--- src/rtl/cmd_parser.sv ---
// cmd_parser: UART command decoder for the LED controller.
// A single-letter command selects the display mode, loads a 9-byte pattern
// into the staging register, copies staging to the user intensities, or
// writes staging into pattern RAM at an address given by the next byte.
// Optional feature macro: CMD_PARSER_TIMEOUT_EN. When it is defined, a
// command left half-finished for TIMEOUT_CYCLES idle cycles is aborted.
//
// state | meaning
// ------+-------------------------------------------------------------
// IDLE  | waiting for a command letter
// LOAD  | collecting the 9 pattern bytes into the load register
// ADDR  | waiting for the pattern RAM address byte of a "w" command
module cmd_parser #(
  parameter logic [15:0] TIMEOUT_CYCLES = 16'd40000
) (
  input  logic        clk,
  input  logic        rst,
  input  logic        rx_valid,
  input  logic [7:0]  rx_byte,
  output logic [1:0]  mode,
  output logic [71:0] user_int,
  output logic        pat_we,
  output logic [7:0]  pat_addr,
  output logic [71:0] pat_data,
  output logic        err
);

  typedef enum logic [1:0] {IDLE, LOAD, ADDR} state_t;

  localparam logic [7:0] CH_A = 8'h61;
  localparam logic [7:0] CH_R = 8'h72;
  localparam logic [7:0] CH_S = 8'h73;
  localparam logic [7:0] CH_I = 8'h69;
  localparam logic [7:0] CH_P = 8'h70;
  localparam logic [7:0] CH_U = 8'h75;
  localparam logic [7:0] CH_W = 8'h77;

  state_t      state, state_nxt;
  logic [1:0]  mode_nxt;
  logic [71:0] user_nxt;
  logic [71:0] staging, staging_nxt;
  logic [71:0] load_reg, load_nxt;
  logic [3:0]  cnt, cnt_nxt;
  logic [7:0]  addr_nxt;
  logic        we_nxt;
  logic        err_nxt;
  logic [71:0] load_shift;

`ifdef CMD_PARSER_TIMEOUT_EN
  logic [15:0] tmo_cnt, tmo_nxt;
  localparam logic [15:0] TMO_LAST = TIMEOUT_CYCLES - 16'd1;
`endif

  assign load_shift = {load_reg[63:0], rx_byte};
  assign pat_data   = staging;

  // State and datapath registers; reset wins over any byte in the same cycle.
  always_ff @(posedge clk) begin
    if (rst) begin
      state    <= IDLE;
      mode     <= 2'd0;
      user_int <= '0;
      staging  <= '0;
      load_reg <= '0;
      cnt      <= '0;
      pat_addr <= '0;
      pat_we   <= 1'b0;
      err      <= 1'b0;
`ifdef CMD_PARSER_TIMEOUT_EN
      tmo_cnt  <= '0;
`endif
    end else begin
      state    <= state_nxt;
      mode     <= mode_nxt;
      user_int <= user_nxt;
      staging  <= staging_nxt;
      load_reg <= load_nxt;
      cnt      <= cnt_nxt;
      pat_addr <= addr_nxt;
      pat_we   <= we_nxt;
      err      <= err_nxt;
`ifdef CMD_PARSER_TIMEOUT_EN
      tmo_cnt  <= tmo_nxt;
`endif
    end
  end

  // Next-state decode: command letters in IDLE, data bytes in LOAD/ADDR.
  always_comb begin
    state_nxt   = state;
    mode_nxt    = mode;
    user_nxt    = user_int;
    staging_nxt = staging;
    load_nxt    = load_reg;
    cnt_nxt     = cnt;
    addr_nxt    = pat_addr;
    we_nxt      = 1'b0;
    err_nxt     = 1'b0;
`ifdef CMD_PARSER_TIMEOUT_EN
    tmo_nxt     = tmo_cnt;
`endif

    case (state)
      IDLE: begin
        if (rx_valid) begin
          case (rx_byte)
            CH_A: mode_nxt = 2'd0;
            CH_R: mode_nxt = 2'd1;
            CH_S: mode_nxt = 2'd2;
            CH_I: mode_nxt = 2'd3;
            CH_P: begin
              load_nxt  = '0;
              cnt_nxt   = '0;
              state_nxt = LOAD;
            end
            CH_U: user_nxt = staging;
            CH_W: state_nxt = ADDR;
            default: err_nxt = 1'b1;
          endcase
        end
      end
      LOAD: begin
        if (rx_valid) begin
          load_nxt = load_shift;
          cnt_nxt  = cnt + 4'd1;
          // Ninth byte: the shifted value is complete, publish it.
          if (cnt == 4'd8) begin
            staging_nxt = load_shift;
            state_nxt   = IDLE;
          end
        end
      end
      ADDR: begin
        if (rx_valid) begin
          addr_nxt  = rx_byte;
          we_nxt    = 1'b1;
          state_nxt = IDLE;
        end
      end
      default: state_nxt = IDLE;
    endcase

`ifdef CMD_PARSER_TIMEOUT_EN
    // A byte arriving on the expiry cycle is processed above and the
    // timeout is dropped, since rx_valid clears the counter first.
    if (state != IDLE) begin
      if (rx_valid) begin
        tmo_nxt = '0;
      end else if (tmo_cnt == TMO_LAST) begin
        state_nxt = IDLE;
        load_nxt  = '0;
        err_nxt   = 1'b1;
        tmo_nxt   = '0;
      end else begin
        tmo_nxt = tmo_cnt + 16'd1;
      end
    end
    if (state_nxt == IDLE) tmo_nxt = '0;
`endif
  end

endmodule
--- config.mk ---
export PLATFORM = ihp-sg13g2
export DESIGN_NAME = cmd_parser
export DESIGN_NICKNAME = d
export VERILOG_FILES = /design/src/rtl/cmd_parser.sv
export SDC_FILE = /design/constraint.sdc
export NUM_CORES = 1
export LEC_CHECK = 0
export BUFFER_PORTS_ARGS = -buffer_cell sg13g2_buf_2
export CORE_ASPECT_RATIO = 0.8
export CORE_MARGIN = 25
export CORE_UTILIZATION = 45
export DETAILED_ROUTE_END_ITERATION = 16
export GPL_TIMING_DRIVEN = 0
export PLACE_DENSITY = 0.73
export SYNTH_ARGS = -nofsm -noshare
export SYNTH_HDL_FRONTEND = slang
export SYNTH_SLANG_ARGS = --single-unit
--- constraint.sdc ---
create_clock -name clk -period 2.42 [get_ports clk]
set_input_delay 0.363 -clock clk [delete_from_list [all_inputs] [get_ports clk]]
set_output_delay 0.363 -clock clk [all_outputs]
set_load 0.02 [all_outputs]
Word level (Yosys, flattened, before mapping). Cells that the tools add are included.

Output and inout bits: 156. Register bits after elaboration: 226.

Reductions and logical operators: 12. Add/subtract/negate cells: 1. Muxes and demuxes: 17. Bitwise logic cells: 3. Equal/unequal tests: 16.

Operator list (number): $mux 64 (3); $pmux 64 s2 (1); $eq 8x7->1 const B (7); $mux 4 (3); $reduce_and 3->1 (3); $mux 2 (4); $ne 2x2->1 const B (4); $pmux 2 s4 (1); $pmux 4 s2 (1); $reduce_or 7->1 (1); $pmux 2 s3 (1); $reduce_and 5->1 (1); $add 4x1->4 const B (1); $eq 4x4->1 const B (1); $pmux 2 s2 (1); $reduce_and 4->1 (1); $reduce_bool 4->1 (1); $ne 3x1->1 const B (1); $not 1->1 (3); $reduce_or 3->1 (1); $eq 2x1->1 const B (1); $eq 2x2->1 const B (1); $logic_not 2->1 (1); $mux 1 (2); 4 further kinds (4).

Logic depth before layout (Yosys ltp). Gate-level depths: netlist of run 1.

Depth in word-level cells: 4. Gate-level depth with buffers: 8.

Least setup slack after synthesis of run 1. OpenSTA, ideal clock, no wires.

Path type: input port to flip-flop. Start point: input port rx_byte[7]. End point: register load_reg[43]. Buffers on the path: 4. Cell stages on the path: 8. Required time: 2.294 ns. Setup slack: 1.215 ns. Data arrival time: 1.079 ns. Path through: nand3b_1 -> buf_4 -> or4_1 -> buf_4 -> buf_16 -> buf_16 -> nand3_1 -> a21oi_1.

Word-level cells in the longest chain between the ends: 3.

RTL lines: from (decl) (line 19) `input logic [7:0] rx_byte,`; $eq 8x7->1 (line 106) `case (rx_byte)`; $ne 2x1->1 (no line); $reduce_and 4->1 (no line); to (signal assigned) (line 77) `load_reg <= load_nxt;`; to (decl) (line 42) `logic [71:0] load_reg, load_nxt;`.

Every way passes these cells. A chain may end at the register's enable or synchronous reset.

Worst setup path after layout of run 1.
Start point: register state[0]. End point: register user_int[69].

Word-level cells in the longest chain between the ends: 2.

RTL lines: from (decl) (line 38) `state_t state, state_nxt;`; from (signal assigned) (line 73) `state <= state_nxt;`; $logic_not 2->1 (line 103) `case (state)`; $reduce_and 3->1 (no line); to (signal assigned) (line 75) `user_int <= user_nxt;`; to (decl) (line 21) `output logic [71:0] user_int,`.

Every way passes these cells.

==> results of run 1 <==
-- cells in the final DEF (no fill, tap or decap), drive strengths merged --
cell type and n:
mux2 72, nand3b 2, nor2 7, or2 2, and2 2, or3 1
nor3 6, nand2 163, nand2b 6, a22oi 69, nor4 4, nor2b 155
a21o 1, inv 4, and4 1, a21oi 150, nand4 1, tiehi 226
dfrbpq 226, a221oi 1, o21ai 7, or4 2, nand3 69, buf 394
-- layer usage --
| layer | up-vias | track usage | part of all wire |
|---|---|---|---|
| Metal1 | 4605 | - | - |
| Metal2 | 3867 | 0.191 | 0.51 |
| Metal3 | 118 | 0.140 | 0.47 |
| Metal4 | 0 | 0.000388 | 0.013 |
| Metal5 | - | 0 | 0 |
-- area by class of cell --
cell class	count	area (sq um)	area share
Clock buffer	42	1710	0.0678
Tie cell	226	1640	0.0651
Sequential cell	226	11100	0.439
Inverter	4	23.6	0.000935
Timing Repair Buffer	251	2110	0.0838
Buffer	101	1590	0.0630
Multi-Input combinational cell	721	7070	0.280
-- worst paths after layout --
kind                        to         from  slack [ns]  cells after the start
hold reg to reg    pat_addr[7]  pat_addr[7]        0.31                      2
setup / recovery  user_int[69]     state[0]        0.27                     10
setup reg to reg  user_int[69]     state[0]        0.27                     10
hold / removal     pat_data[3]   rx_byte[3]        0.27                      3
-- stage by stage --
step / setup WS (ns) / std cells / hold WS, ns / util / cell area, sq um
6_report: 0.270 / 1571 / 0.270 / 0.582 / 25200
5_1_grt: 0.0948 / 1571 / 0.245 / 0.582 / 25200
4_1_cts: 0.219 / 1571 / 0.252 / 0.582 / 25200
3_5_place_dp: 0.0716 / 1529 / 0.291 / 0.543 / 23500
3_3_place_gp: 0.989 / 1439 / 0.286 / 0.528 / 22900
2_1_floorplan: 1.21 / 1278 / 0.284 / - / 21400
-- power breakdown --
group | internal (uW) | switching, uW
Combinational | 42.8 | 134
Clock | 2250 | 1130
Sequential | 5060 | 0.562
Total | 7350 | 1260
-- worst min-delay path, stage by stage --
cell and delay, ns:
buf_8 0.07, nand2_1 0.04, a21oi_1 0.05
-- cell families (layout without fill, tap and decap cells) --
group / after synthesis / in the layout / synth area share
AOI/OAI and AO/OA: 228 / 228 / 0.111
buffers and inverters: 105 / 398 / 0.0816
DFF: 226 / 226 / 0.560
muxes: 72 / 72 / 0.0661
other: 1 / 226 / 0.000367
and+or+nand+nor: 421 / 421 / 0.180
==> results.txt, run 1 <==
fillers: 2273
vias in the first global route: 9227
CP cell instances: buf_8, buf_1, nand2b_1, nor2_2, nand3_1, buf_8, buf_1, buf_16, buf_1, mux2_1
Post-CTS Resized: 0
gpl congestion: 0.535
largest cells by area after synthesis: dfrbpq_1, nor2b_1, a21oi_1, mux2_1, nand2_1
status: completed
Seq/Total Area, Yosys: 0.560
worst min-delay path category: in2reg
top cells by count, synth: dfrbpq_1, nand2_1, nor2b_1, a21oi_1, mux2_1
DRC: 0
via count: 8590
syn avg cell area: 18.8 sq um
#FFs+latches synth: 226
share of layout cells above drive strength 1: 0.169
clock net sink count: 226
CTS tree: built
Netlist cell types: 30
via-per-instance ratio: 5.47
die extent in y: 237 um
share of the synthesized area in the top cell type: 0.560
Num CTS Buffers: 38
slowest CP cell: buf_1
CTS clk-pin slew, worst paths: 0.03 ns
Metal4 wire length: 550 um
fin. max-slew vios: 0
Root Buffer: buf_8
Worst Tran Pin Value: 0.752 ns
minimum clock period: 2.15 ns
most common cell in the synthesized netlist: dfrbpq_1
hold buffers post-CTS: 0
largest net degree at the start of global routing: 9
WS Path Type: reg2reg
WP data arrival: 2.32 ns
final hold vios: 0
Layout Nets: 1580
Synth Instances: 1053
initial DRC count: 370
synthesis-to-layout area growth: 27.6%
most used cell, CP: buf_1
yosys warns: 1
Die X: 284 um
max-fanout violation count: 0
I/O pin count: 167
Rows: 49
maximum vdd drop: 6.08 mV
final setup TNS: 0 ns
Max Cap Viol: 0
fmax: 465 MHz
crit path buf inv count: 6
total wire length: 42400 um
crit path launch type: flip-flop
Final setup viols: 0
Lkg Pwr: 1.29 uW
Tot Pwr: 8620 uW
drt pass-1 iters: 4
Antenna Diode Count: 0
critical path capture point type: flip-flop
Initial Utilization: 0.456
Post-Syn Area: 19800 sq um
Longest Clk Path Bufs: 3
Clock Latency Late Sink: 0.29 ns
worst rel slew slack: 0.700
Synth Flop Type: dfrbpq_1
CTS H-tree depth: 3
Placeable Area: 43300 sq um
top cell type by total area after synthesis: dfrbpq_1
max incr delay on CP: 0.57 ns
Port Buffers: 161
Max Clock Skew: 0.0101 ns
All-Layer GR Usage: 0.0815
RSZ-0062 raised after global routing: no
Well Taps: 0
PwrDens: 342 nW/um^2
Final HPWL DP: 33300 um
CP Max Fanout: 8
Metal3 routed WL: 20000 um
first-pass GRT wire length: 64500 um
period utilization: 0.888
total die area: 67500 sq um
Setup Buffers After CTS: 0
WL Metal2: 21800 um
grt total ovfl: 0
antenna violations before repair: 0
WL per Instance: 27.0 um
CP delay by family, top: buffers and inverters
critical path required time: 2.59 ns
ANT nets after route: 0
(Power assumes the default switching activity.)
==> run 2, diff against run 1 <==
RECOVER_POWER = 50   (was not set)
==> results.txt, run 2 (synthesized netlist as in run 1, its figures left out) <==
status: completed
DRC: 0
maximum vdd drop: 6.13 mV
Longest Clk Path Bufs: 3
Placeable Area: 43300 sq um
vias in the first global route: 9227
final setup TNS: 0 ns
CP Max Fanout: 8
Worst Setup SP: state[0]
critical path required time: 2.58 ns
die extent in y: 237 um
synthesis-to-layout area growth: 25.7%
total die area: 67500 sq um
Max Clock Skew: 0.0107 ns
Metal4 wire length: 717 um
CTS clk-pin slew, worst paths: 0.03 ns
Setup Buffers After CTS: 0
hold path start: rx_byte[3]
period utilization: 0.896
Lkg Pwr: 1.29 uW
hold buffers post-CTS: 0
CTS tree: built
Metal3 routed WL: 20000 um
Die X: 284 um
fmax: 461 MHz
Port Buffers: 161
antenna violations before repair: 0
via count: 8628
initial DRC count: 385
placed cell area: 23500 sq um
crit path launch type: flip-flop
fin area: 24800 sq um
Post-CTS Resized: 0
RSZ-0062 raised after global routing: no
fillers: 2354
CTS H-tree depth: 3
Tot Pwr: 8610 uW
Final HPWL DP: 33300 um
WP data arrival: 2.33 ns
gpl congestion: 0.535
Max Cap Viol: 0
WL Metal2: 21500 um
Rows: 49
Clock Latency Late Sink: 0.29 ns
critical path capture point type: flip-flop
Antenna Diode Count: 0
Num CTS Buffers: 38
fin. max-slew vios: 0
Final setup viols: 0
worst rel slew slack: 0.701
PwrDens: 347 nW/um^2
ANT nets after route: 0
Layout Nets: 1580
All-Layer GR Usage: 0.0815
Worst Tran Pin Value: 0.751 ns
clock net sink count: 226
total wire length: 42300 um
I/O pin count: 167
final hold vios: 0
Well Taps: 0
drt pass-1 iters: 4
commonest non-fill, non-tap cell in the layout: buf_1
Initial Utilization: 0.456
minimum clock period: 2.17 ns
via-per-instance ratio: 5.49
max-fanout violation count: 0
most frequent cells in the layout: buf_1, dfrbpq_1, tiehi
WL per Instance: 26.9 um
WS Path Type: reg2reg
Root Buffer: buf_8
first-pass GRT wire length: 64500 um
worst min-delay path category: in2reg
grt total ovfl: 0
largest net degree at the start of global routing: 9
Critical R2R Launch: state[0]
share of layout cells above drive strength 1: 0.0605
run 2: cell count changes in the layout (fill, tap and decap cells not counted), sizes merged:
cell,before,now
dlygate4sd3,0,2
dlygate4sd2,0,2
buf,394,390
run 2: final cells by class:
class	instances	area, sq um	share of cell area
clock buffer	42	1710	0.0688
inverter	4	23.6	0.000950
tie	226	1640	0.0661
sequential	226	11100	0.446
buffer	101	1500	0.0602
multi-input combinational	721	7060	0.284
timing repair buffer	251	1830	0.0737
run 2: where the power goes:
group	internal (uW)	switching [uW]
sequential	5060	0.565
clock	2250	1120
combinational	40.1	134
total	7350	1260
run 2: worst paths after layout:
| check | slack, ns | cells past startpoint | endpoint |
|---|---|---|---|
| setup / recovery | 0.25 | 10 | user_int[69] |
| hold reg to reg | 0.31 | 2 | pat_addr[7] |
| setup reg to reg | 0.25 | 10 | user_int[69] |
| hold / removal | 0.27 | 3 | pat_data[3] |
run 2: routing by layer:
metal   GRT usage  up-vias  part of all wire
Metal1          -     4604                 -
Metal2      0.191     3885              0.51
Metal3      0.140      137              0.47
Metal4   0.000388        2             0.017
Metal5          0        -           0.00028
run 2: metrics by stage:
stage / hold slack [ns] / instances / worst slack [ns] / util
floorplan: 0.284 / 1278 / 1.21 / -
global placement: 0.286 / 1439 / 0.989 / 0.528
detailed placement: 0.291 / 1529 / 0.0716 / 0.543
CTS: 0.252 / 1571 / 0.219 / 0.582
global route: 0.245 / 1571 / 0.0719 / 0.573
finish: 0.274 / 1571 / 0.252 / 0.573
run 2: worst max-delay path, stage by stage, from the launching register on:
cell and delay (ns):
dfrbpq_1 0.18, buf_1 0.10, buf_1 0.19, nand2b_1 0.13, nor2_1 0.05, nand3_1 0.06, buf_8 0.10, buf_1 0.57
buf_16 0.22, buf_1 0.24, mux2_1 0.22
==> run 3, diff against run 2 <==
BUFFER_PORTS_ARGS = not set   (was -buffer_cell sg13g2_buf_2)
CORE_MARGIN = not set   (was 25)
DONT_BUFFER_PORTS = 1   (was not set)
PLACE_DENSITY = 0.68   (was 0.73)
==> results.txt, run 3 (synthesized netlist as in run 1, its figures left out) <==
status: completed
Post-CTS Resized: 0
CTS H-tree depth: 3
synthesis-to-layout area growth: 19.6%
DRC: 0
Sequential Power Share: 0.589
Lkg Pwr: 1.36 uW
period utilization: 0.882
hold endpoint: pat_addr[7]
via-per-instance ratio: 5.73
die extent in y: 222 um
CP Max Fanout: 8
total wire length: 39900 um
via count: 8084
clock net sink count: 226
Net Sw Frac: 0.144
gpl congestion: 0.522
fmax: 468 MHz
Fin Hold WS: 0.182 ns
Max Clock Skew: 0.00613 ns
WL per Instance: 28.3 um
R2R setup slack: 0.29 ns
final setup TNS: 0 ns
All-Layer GR Usage: 0.0879
Antenna Diode Count: 0
Rows: 49
Worst Tran Pin Value: 0.744 ns
Worst Hold Path Cells: 2
PwrDens: 364 nW/um^2
first-pass GRT wire length: 61300 um
ANT nets after route: 0
Reg-to-Reg End: user_int[55]
fin. max-slew vios: 0
minimum clock period: 2.13 ns
Comb pwr share: 0.019
Port Buffers: 0
drt pass-1 iters: 4
total die area: 59900 sq um
antenna violations before repair: 0
Longest Clk Path Bufs: 3
Layout Nets: 1419
I/O pin count: 167
Final setup viols: 0
vias in the first global route: 8495
clock power share: 0.391
final hold vios: 0
P_sw: 1240 uW
Placeable Area: 43300 sq um
Tot Pwr: 8590 uW
Initial Utilization: 0.456
CTS tree: built
total internal power: 7350 uW
hold path start: rx_byte[7]
Well Taps: 0
R2R cell count: 10
CTS clk-pin slew, worst paths: 0.03 ns
maximum vdd drop: 10.3 mV
Setup Buffers After CTS: 0
WS Path Type: reg2reg
Num CTS Buffers: 38
WP data arrival: 2.30 ns
critical path capture point type: flip-flop
hold buffers post-CTS: 0
critical path required time: 2.59 ns
share of layout cells above drive strength 1: 0.0631
most frequent cells in the layout: dfrbpq_1, tiehi, nand2_1
initial DRC count: 395
Final HPWL DP: 31200 um
Max Cap Viol: 0
grt total ovfl: 0
crit path launch type: flip-flop
largest net degree at the start of global routing: 9
max-fanout violation count: 0
Clock Latency Late Sink: 0.29 ns
Critical R2R Launch: state[0]
worst min-delay path category: in2reg
worst rel slew slack: 0.703
Die X: 269 um
RSZ-0062 raised after global routing: no
Root Buffer: buf_8
-- run 3: per-stage QoR --
step | utilization | area [sq um] | setup WS, ns | std cells
after global placement | 0.494 | 21400 | 0.984 | 1278
after CTS | 0.549 | 23800 | 0.220 | 1410
after floorplan | - | 21400 | 1.21 | 1278
after global routing | 0.546 | 23600 | 0.0752 | 1410
final | 0.546 | 23600 | 0.285 | 1410
after detailed placement | 0.509 | 22000 | 0.0833 | 1368
-- run 3: power groups by stage --
stage               Sequential [uW]  Combinational (uW)  Clock [uW]
finish                         5060                 167        3360
global route                   5060                 192        3550
CTS                            5060                 165        3410
detailed placement             5110                 165           0
global placement               5110                 143           0
floorplan                      5100                 111           0
-- run 3: how the worst max path moves through the flow --
stage / startpoint / end / cells past startpoint
2_1_floorplan: rx_byte[7] / load_reg[43] / 8
3_3_place_gp: rst / pat_data[6] / 5
3_5_place_dp: rx_byte[1] / user_int[55] / 9
4_1_cts: state[0] / user_int[55] / 10
5_1_grt: state[0] / user_int[55] / 10
6_report: state[0] / user_int[55] / 10
-- run 3: cell type report --
cell class              instances  area, sq um
tie cells                     226         1640
fillers                      2353        19700
clock buffers                  42         1710
repair buffers                 90          653
plain buffers                 101         1460
flip-flops and latches        226        11100
inverters                       4         23.6
multi-input cells             721         7060
-- run 3: layer usage --
layer | global-route usage | wire, um | vias to the layer above
Metal5 | 0 | 13 | -
Metal4 | 0 | 516 | 2
Metal3 | 0.152 | 19000 | 119
Metal2 | 0.205 | 20400 | 3670
Metal1 | - | - | 4293
-- run 3: critical path, stage by stage (launching register included) --
cell and delay (ns):
dfrbpq_1 0.18, buf_1 0.09, buf_1 0.17, nand2b_1 0.13
nor2_2 0.04, nand3_1 0.06, buf_8 0.10, buf_1 0.56
buf_16 0.22, buf_1 0.23, mux2_1 0.22
